File: src/rtl/uart_rx_cfg.sv
`default_nettype none
// ============================================================================
// Module   : uart_rx_cfg
// Purpose  : Parametrised oversampled UART receiver with glitch rejection,
//            parity/framing/overrun reporting and a sticky valid/read handshake.
// Revision : 1.0 - initial release
// ============================================================================
module uart_rx_cfg #(
   parameter int DATA_BITS  = 8,
   parameter int OVERSAMPLE = 16,
   parameter int PARITY     = 0,
   parameter int STOP_BITS  = 1
) (
   input  logic                 baud_clk,
   input  logic                 reset,
   input  logic                 din,
   input  logic                 rd_en,
   output logic [DATA_BITS-1:0] out,
   output logic                 recieve_flag,
   output logic                 data_valid,
   output logic                 parity_err,
   output logic                 frame_err,
   output logic                 overrun_err
);

   localparam int c_CW = $clog2(OVERSAMPLE);
   localparam int c_BW = $clog2(DATA_BITS + 1);

   localparam logic [c_CW-1:0] c_HALF_M1   = c_CW'(OVERSAMPLE / 2 - 1);
   localparam logic [c_CW-1:0] c_FULL_M1   = c_CW'(OVERSAMPLE - 1);
   localparam logic [c_BW-1:0] c_LAST_DATA = c_BW'(DATA_BITS - 1);
   localparam logic [c_BW-1:0] c_LAST_STOP = c_BW'(STOP_BITS - 1);
   localparam logic            c_HAS_PAR   = (PARITY != 0);
   localparam logic            c_ODD       = (PARITY == 1);

   localparam logic [2:0] c_S_IDLE   = 3'd0;
   localparam logic [2:0] c_S_START  = 3'd1;
   localparam logic [2:0] c_S_DATA   = 3'd2;
   localparam logic [2:0] c_S_PARITY = 3'd3;
   localparam logic [2:0] c_S_STOP   = 3'd4;
   localparam logic [2:0] c_S_WAIT   = 3'd5;

   logic [2:0]           r_state;
   logic [2:0]           w_state_next;
   logic                 r_sync1;
   logic                 r_din_s;
   logic [c_CW-1:0]      r_cnt;
   logic [c_BW-1:0]      r_bit_cnt;
   logic [DATA_BITS-1:0] r_shift;
   logic                 r_stop_err;
   logic                 r_perr_pend;
   logic                 r_ferr_pend;
   logic                 r_done;
   logic                 w_sample;
   logic                 w_last_data;
   logic                 w_last_stop;
   logic                 w_frame_now;

   always_ff @(posedge baud_clk or negedge reset) begin
      if (!reset) begin
         r_state <= c_S_IDLE;
      end else begin
         r_state <= w_state_next;
      end
   end

   always_comb begin
      w_state_next = r_state;
      case (r_state)
         c_S_IDLE:   if (!r_din_s)    w_state_next = c_S_START;
         c_S_START:  if (w_sample)    w_state_next = r_din_s ? c_S_IDLE : c_S_DATA;
         c_S_DATA:   if (w_last_data) w_state_next = c_HAS_PAR ? c_S_PARITY : c_S_STOP;
         c_S_PARITY: if (w_sample)    w_state_next = c_S_STOP;
         c_S_STOP:   if (w_last_stop) w_state_next = w_frame_now ? c_S_WAIT : c_S_IDLE;
         c_S_WAIT:   if (r_din_s)     w_state_next = c_S_IDLE;
         default:                     w_state_next = c_S_IDLE;
      endcase
   end

   // Start bit is checked at its centre; later bits a full period apart.
   always_comb begin
      w_sample = 1'b0;
      case (r_state)
         c_S_START:                      w_sample = (r_cnt == c_HALF_M1);
         c_S_DATA, c_S_PARITY, c_S_STOP: w_sample = (r_cnt == c_FULL_M1);
         default:                        w_sample = 1'b0;
      endcase
      w_last_data = w_sample && (r_state == c_S_DATA) && (r_bit_cnt == c_LAST_DATA);
      w_last_stop = w_sample && (r_state == c_S_STOP) && (r_bit_cnt == c_LAST_STOP);
      w_frame_now = r_stop_err | ~r_din_s;
   end

   always_ff @(posedge baud_clk or negedge reset) begin
      if (!reset) begin
         r_sync1     <= 1'b1;
         r_din_s     <= 1'b1;
         r_cnt       <= '0;
         r_bit_cnt   <= '0;
         r_shift     <= '0;
         r_stop_err  <= 1'b0;
         r_perr_pend <= 1'b0;
         r_ferr_pend <= 1'b0;
         r_done      <= 1'b0;
      end else begin
         r_sync1 <= din;
         r_din_s <= r_sync1;
         r_done  <= w_last_stop;

         if (w_sample || (w_state_next != r_state) ||
             (r_state == c_S_IDLE) || (r_state == c_S_WAIT)) begin
            r_cnt <= '0;
         end else begin
            r_cnt <= r_cnt + 1'b1;
         end

         if (w_state_next != r_state) begin
            r_bit_cnt <= '0;
         end else if (w_sample) begin
            r_bit_cnt <= r_bit_cnt + 1'b1;
         end

         if (w_sample && (r_state == c_S_DATA)) begin
            r_shift <= {r_din_s, r_shift[DATA_BITS-1:1]};
         end

         if (r_state != c_S_STOP) begin
            r_stop_err <= 1'b0;
         end else if (w_sample) begin
            r_stop_err <= w_frame_now;
         end

         if (r_state == c_S_START) begin
            r_perr_pend <= 1'b0;
         end else if (w_sample && (r_state == c_S_PARITY)) begin
            r_perr_pend <= ((^r_shift) ^ r_din_s) != c_ODD;
         end

         if (w_last_stop) begin
            r_ferr_pend <= w_frame_now;
         end
      end
   end

   // Completion beats a coincident read: the new byte stays valid, no overrun.
   always_ff @(posedge baud_clk or negedge reset) begin
      if (!reset) begin
         out          <= '0;
         recieve_flag <= 1'b0;
         data_valid   <= 1'b0;
         parity_err   <= 1'b0;
         frame_err    <= 1'b0;
         overrun_err  <= 1'b0;
      end else begin
         recieve_flag <= r_done;
         if (r_done) begin
            out         <= r_shift;
            parity_err  <= r_perr_pend;
            frame_err   <= r_ferr_pend;
            data_valid  <= 1'b1;
            overrun_err <= rd_en ? 1'b0 : (overrun_err | data_valid);
         end else if (rd_en) begin
            data_valid  <= 1'b0;
            overrun_err <= 1'b0;
         end
      end
   end

endmodule
`default_nettype wire

File: config.mk
export PLATFORM = ihp-sg13g2
export DESIGN_NAME = uart_rx_cfg
export DESIGN_NICKNAME = d
export VERILOG_FILES = /design/src/rtl/uart_rx_cfg.sv
export SDC_FILE = /design/constraint.sdc
export NUM_CORES = 1
export LEC_CHECK = 0
export ABC_AREA = 0
export BUFFER_PORTS_ARGS = -buffer_cell sg13g2_buf_4
export CAP_MARGIN = 15
export CORE_MARGIN = 20
export CORE_UTILIZATION = 45
export DETAILED_ROUTE_END_ITERATION = 8
export GPL_ROUTABILITY_DRIVEN = 1
export GPL_TIMING_DRIVEN = 0
export PLACE_DENSITY = 0.65
export SLEW_MARGIN = 20
export SYNTH_ARGS = -nofsm -noshare
export SYNTH_HDL_FRONTEND = slang
export SYNTH_SLANG_ARGS = --single-unit
File: constraint.sdc
create_clock -name baud_clk -period 1.87 [get_ports baud_clk]
set_clock_uncertainty 0.2 [all_clocks]
set_input_delay 0.0935 -clock baud_clk [delete_from_list [all_inputs] [get_ports baud_clk]]
set_output_delay 0.0935 -clock baud_clk [all_outputs]
set_load 0.005 [all_outputs]
==> results of run 1 <==
-- timing repair --
item / 4_1_cts / 5_1_grt
hold buffers: 4 / 0
endpoints found under the hold margin: 7 / 0
endpoints found under the setup margin: 0 / 4
gates resized for setup: 0 / 0
-- cell usage after synthesis --
master	instances	area [um2]
inv_1	7	38.1
and3_1	2	25.4
nor2_1	8	58.1
or3_1	1	12.7
o21ai_1	8	72.6
a22oi_1	2	21.7
xor2_1	6	87.1
nand2_1	9	65.3
nor3_1	2	18.1
nor2b_1	6	54.4
a21o_1	1	12.7
xnor2_1	9	131
buf_4	1	14.5
nand3_1	4	36.3
and4_2	1	16.3
buf_1	4	29.0
dfrbpq_1	38	1860
a221oi_1	1	14.5
nor4_2	3	65.3
and2_1	4	36.3
a21oi_1	13	118
buf_8	1	23.6
nand4_1	2	21.8
inv_2	1	7.26
nor2_2	1	10.9
or2_1	1	9.07
mux2_1	17	308
or4_1	2	29.0
nand2b_1	4	36.3
-- where the power goes --
part,internal (W),switching (W)
registers,0.00119,0.0000405
clock network,0.000179,0.000177
logic,0.000125,0.000152
-- through the flow --
stage               power (W)  cells  instance area [um2]  util (%)
finish                0.00187    202                 3760      56.1
global route          0.00194    202                 3760      56.1
CTS                   0.00188    202                 3760      56.1
detailed placement    0.00152    187                 3550      53.0
global placement      0.00149    175                 3470      51.7
floorplan             0.00144    159                 3240         -
-- critical path: stages, from the launching register on --
cell and delay [ps]:
dfrbpq_1 190, buf_8 80, buf_1 140, and4_2 250
nand4_1 270, inv_2 110, nor4_2 70, nor4_2 220
and2_1 130
-- cells by family after synthesis --
| group | Yosys count | synth area share [%] |
|---|---|---|
| compound gates | 25 | 7.40 |
| flops | 38 | 57.5 |
| xor+xnor | 15 | 6.73 |
| buf+inv | 14 | 3.48 |
| simple gates | 50 | 15.3 |
| mux | 17 | 9.53 |
-- how the worst min path moves through the flow --
| stage | slack, ps | cells past startpoint | from | endpoint |
|---|---|---|---|---|
| floorplan | -60 | 1 | din | r_sync1$_DFF_PN1_ |
| global placement | -20 | 0 | r_sync1$_DFF_PN1_ | r_din_s$_DFF_PN1_ |
| detailed placement | -20 | 0 | r_sync1$_DFF_PN1_ | r_din_s$_DFF_PN1_ |
| CTS | 50 | 0 | r_done$_DFF_PN0_ | recieve_flag$_DFF_PN0_ |
| global route | 70 | 0 | r_done$_DFF_PN0_ | recieve_flag$_DFF_PN0_ |
| finish | 50 | 0 | r_done$_DFF_PN0_ | recieve_flag$_DFF_PN0_ |
-- area by class of cell --
| cell class | count | share of cell area (%) |
|---|---|---|
| buffer | 6 | 1.78 |
| clock buffer | 9 | 3.47 |
| clock inverter | 2 | 0.289 |
| inverter | 8 | 1.21 |
| multi-input combinational | 107 | 33.5 |
| sequential | 38 | 49.5 |
| timing repair buffer | 32 | 10.2 |
-- flip-flops by register name, indices dropped and copies added (netlist names), 3 cells and up --
register,flops
out,8
r_state,3
r_shift,8
r_cnt,4
r_bit_cnt,4
-- layer usage --
| layer | routed length, um | GRT usage, % | vias to the layer above |
|---|---|---|---|
| Metal1 | - | - | 666 |
| Metal5 | 0 | 0 | - |
| Metal2 | 2670 | 11.9 | 565 |
| Metal3 | 2110 | 7.40 | 19 |
| Metal4 | 81 | 0 | 0 |
==> metrics.cfg, run 1 <==
[outcome]
status = complete, no violations

[sta]
period_needed_ps = 1760
slew_headroom_pct = 88.5
hold_viol_final = 0
worstMarginPinSlew_ps = 289
rsz0062_at_grt = false
fin_ws_ps = 105
drv_fanout = 0
finalMaxSlewViolations = 0
clock.fmax_mhz = 567
setup_tns_ps = 0
fin_crit_sh_pct = 94.4
setup_viol_count_final = 0
hold_ws_ps = 50.7

[clocking]
cts-htree-levels = 3
cts_tree = built
clk_transition_reported_paths_ps = 40
clockBufferDepth = 2
cts_sinks = 38
postCtsSetupRepairBufs = 0
cts_buffers = 9
clk_root_buffer_cell = buf_4
clock_latency_ps = 220

[pwr]
p_per_area_nw_per_um2 = 496
leakagePower_nw = 205
ir_drop_mv = 4.87

[route]
firstDrtPassIters = 4
drt-total-wl_um = 4860
viasPerCell = 6.19
drt_iter0_markers = 39
vias = 1250
final_antenna_net_count = 0
wl_per_cell_um = 24.1
drcViolationCount = 0

[setup_path]
endpoint_kind = register
startpoint = r_cnt[3]$_DFF_PN0_
r2r_setup_slack_ps = 110
worstSetupEndpoint = r_bit_cnt[2]$_DFFE_PN0P_
worstPathMaxFanout = 8
crit_path_start_kind = register
reg2reg_depth = 8
worstReg2RegEnd = r_bit_cnt[2]$_DFFE_PN0P_
r2r-start = r_cnt[3]$_DFF_PN0_
worst-setup-path-type = register to register
cp_data_arrival_time_ps = 1670
worstPathRequired_ps = 1780

[finish]
multi_input_area_um2 = 1260
fill_cells = 360
layout_common_cells = dfrbpq_1 (38), buf_4 (26), mux2_1 (17), buf_1 (16), a21oi_1 (13)
synthToLayoutAreaGrowth_pct = 16.3
layout.nets = 206
final_common_cell = dfrbpq_1
seq_area_um2 = 1860
drive_gt1_share_pct = 16.3
n_antenna_cell = 0

[die]
fp.dieArea_um2 = 15600
core-area_um2 = 6710
die-width_um = 125
die_h_um = 125
rows = 21
taps = 0
num_io_pins = 17
initial_core_util_pct = 48.2

[grt]
overflow = 0
grt_start_max_net_pins = 9
antenna_found_initial = 0
first_global_vias = 1318
grt_pass1_wl_um = 8120
track_usage_pct = 4.69

[placement]
dp_slack_ps = 111
dpl.hpwl_um = 3660
numPortBuffers = 16
gp_congestion = 0.478

[hold_path]
min_path_type = register to register

[yosys]
syn_avg_cell_area_um2 = 20.3
yosysUniqueCellTypes = 29
ys_seq_area_share_pct = 57.5
ys.warnings.count = 1
synth.cell_area_um2 = 3240
ys_ff_latch = 38
synthCells = 159
syn-num-nets = 163

[run]
maxCapViolCount = 0

Note: power is estimated with default switching activity, not from simulation.
==> run 2: changes to the inputs <==
BUFFER_PORTS_ARGS = not set   (was -buffer_cell sg13g2_buf_4)
CELL_PAD_IN_SITES_DETAIL_PLACEMENT = 1   (was not set)
CELL_PAD_IN_SITES_GLOBAL_PLACEMENT = 2   (was not set)
CORE_UTILIZATION = 43   (was 45)
DONT_BUFFER_PORTS = 1   (was not set)
PLACE_DENSITY = not set   (was 0.65)
PLACE_DENSITY_LB_ADDON = 0.1   (was not set)
==> run 2 against run 1 <==
  * Critical endpoint is now r_bit_cnt[1]$_DFFE_PN0P_
  * Global-route usage barely moved
  * Sequential share of layout area rose by 3.0 points
  * Utilization is 6.8 points lower
  * Non-clock buffer count fell by 14
  * Combinational power rose by 3%
  * Power increased by 0.97%
  * Highest routed layer unchanged
==> metrics.cfg, run 2 (synthesis gave the netlist of run 1 again) <==
[sta]
setup_tns_ps = 0
drv_fanout = 0
fin_crit_sh_pct = 92.8
clock.fmax_mhz = 576
setup_viol_count_final = 0
slew_headroom_pct = 90.1
hold_ws_ps = 50.9
finalMaxSlewViolations = 0
worstMarginPinSlew_ps = 249
period_needed_ps = 1740
rsz0062_at_grt = false
hold_viol_final = 0

[clocking]
cts_tree = built
clock_latency_ps = 230
cts_buffers = 9
cts_sinks = 38
cts_resized = 0
cts-htree-levels = 3
clk_transition_reported_paths_ps = 40
clk_root_buffer_cell = buf_4
clockBufferDepth = 2

[setup_path]
cp_data_arrival_time_ps = 1640
worstPathRequired_ps = 1780
startpoint = r_cnt[3]$_DFF_PN0_
worstPathMaxFanout = 8
worst-setup-path-type = register to register
crit_path_start_kind = register
r2r-start = r_cnt[3]$_DFF_PN0_
endpoint_kind = register

[placement]
gp_congestion = 0.453
dpl.hpwl_um = 3760
placed_cells = 165
numPortBuffers = 0

[hold_path]
min_path_type = register to register
hp-start = r_done$_DFF_PN0_

[finish]
final_common_cell = dfrbpq_1
layout_common_cells = dfrbpq_1 (38), buf_1 (18), mux2_1 (17), a21oi_1 (13), buf_4 (10)
stdcell_count = 188
top_regs = out x8, r_shift x8
layout.nets = 192
final_core_util_pct = 49.3
drive_gt1_share_pct = 9.04
synthToLayoutAreaGrowth_pct = 9.53
fill_cells = 471
n_antenna_cell = 0

[pwr]
p_per_area_nw_per_um2 = 532
totalPowerFinal_w = 0.00188
leakagePower_nw = 224
ir_drop_mv = 9.31

[grt]
grt_pass1_wl_um = 8220
first_global_vias = 1286
track_usage_pct = 4.72
antenna_found_initial = 0
grt_start_max_net_pins = 39
overflow = 0

[die]
initial_core_util_pct = 45.0
rows = 22
die-width_um = 127
die_h_um = 127
num_io_pins = 17
taps = 0
core-area_um2 = 7190
fp.dieArea_um2 = 16100

[outcome]
status = complete, no violations

[route]
wl_per_cell_um = 28.8
viasPerCell = 6.45
vias = 1213
drcViolationCount = 0
final_antenna_net_count = 0
firstDrtPassIters = 4
drt-total-wl_um = 5420
drt_iter0_markers = 51

[run]
maxCapViolCount = 0

run 2: cell types whose count changed in the layout (fill, tap and decap cells not counted):
| cell | before | now |
|---|---|---|
| buf_1 | 16 | 18 |
| buf_4 | 26 | 10 |
run 2: critical path, cell delays in order, from the launching register on:
cell      delay (ps)
dfrbpq_1         200
buf_8             80
buf_1            150
and4_2           260
nand4_1          210
inv_2            100
nor4_2            70
nor4_2           220
and2_1           130
run 2: path summary, 6_finish.rpt:
check                                           end  slack [ps]  cells past startpoint
max                        r_bit_cnt[1]$_DFFE_PN0P_         130                      8
min                          recieve_flag$_DFF_PN0_          50                      0
max reg2reg                r_bit_cnt[1]$_DFFE_PN0P_         130                      8
min reg2reg                  recieve_flag$_DFF_PN0_          50                      0
max in group asynchronous         r_sync1$_DFF_PN1_         620                      4
min in group asynchronous  r_bit_cnt[0]$_DFFE_PN0P_         350                      2
run 2: layer usage:
metal	vias to the layer above	track usage, %	wire (um)
Metal2	565	12.7	3060
Metal5	-	0	0
Metal4	0	0	62
Metal1	634	-	-
Metal3	14	6.91	2290
run 2: through the flow:
stage	setup WS, ps	instance area [um2]
after CTS	19.7	3490
after floorplan	462	3240
after global routing	27.3	3540
after detailed placement	31.1	3280
final	134	3540
after global placement	234	3240
run 2: power by group:
part / internal, W / switching (W)
Combinational: 0.000122 / 0.000163
Sequential: 0.00119 / 0.0000432
Clock: 0.000179 / 0.000185
run 2: layout make-up:
class / count / area, um2 / share of cell area (%)
Timing Repair Buffer: 18 / 167 / 4.71
Buffer: 6 / 67.1 / 1.89
Clock buffer: 9 / 131 / 3.69
Clock inverter: 2 / 10.9 / 0.307
Inverter: 8 / 45.4 / 1.28
Multi-Input combinational cell: 107 / 1260 / 35.6
Sequential cell: 38 / 1860 / 52.5
run 2: timing repair:
item / CTS / global route
setup buffers: 0 / 2
setup endpoints to repair: 0 / 8
endpoints found under the hold margin: 42 / 0
hold buffers: 4 / 0
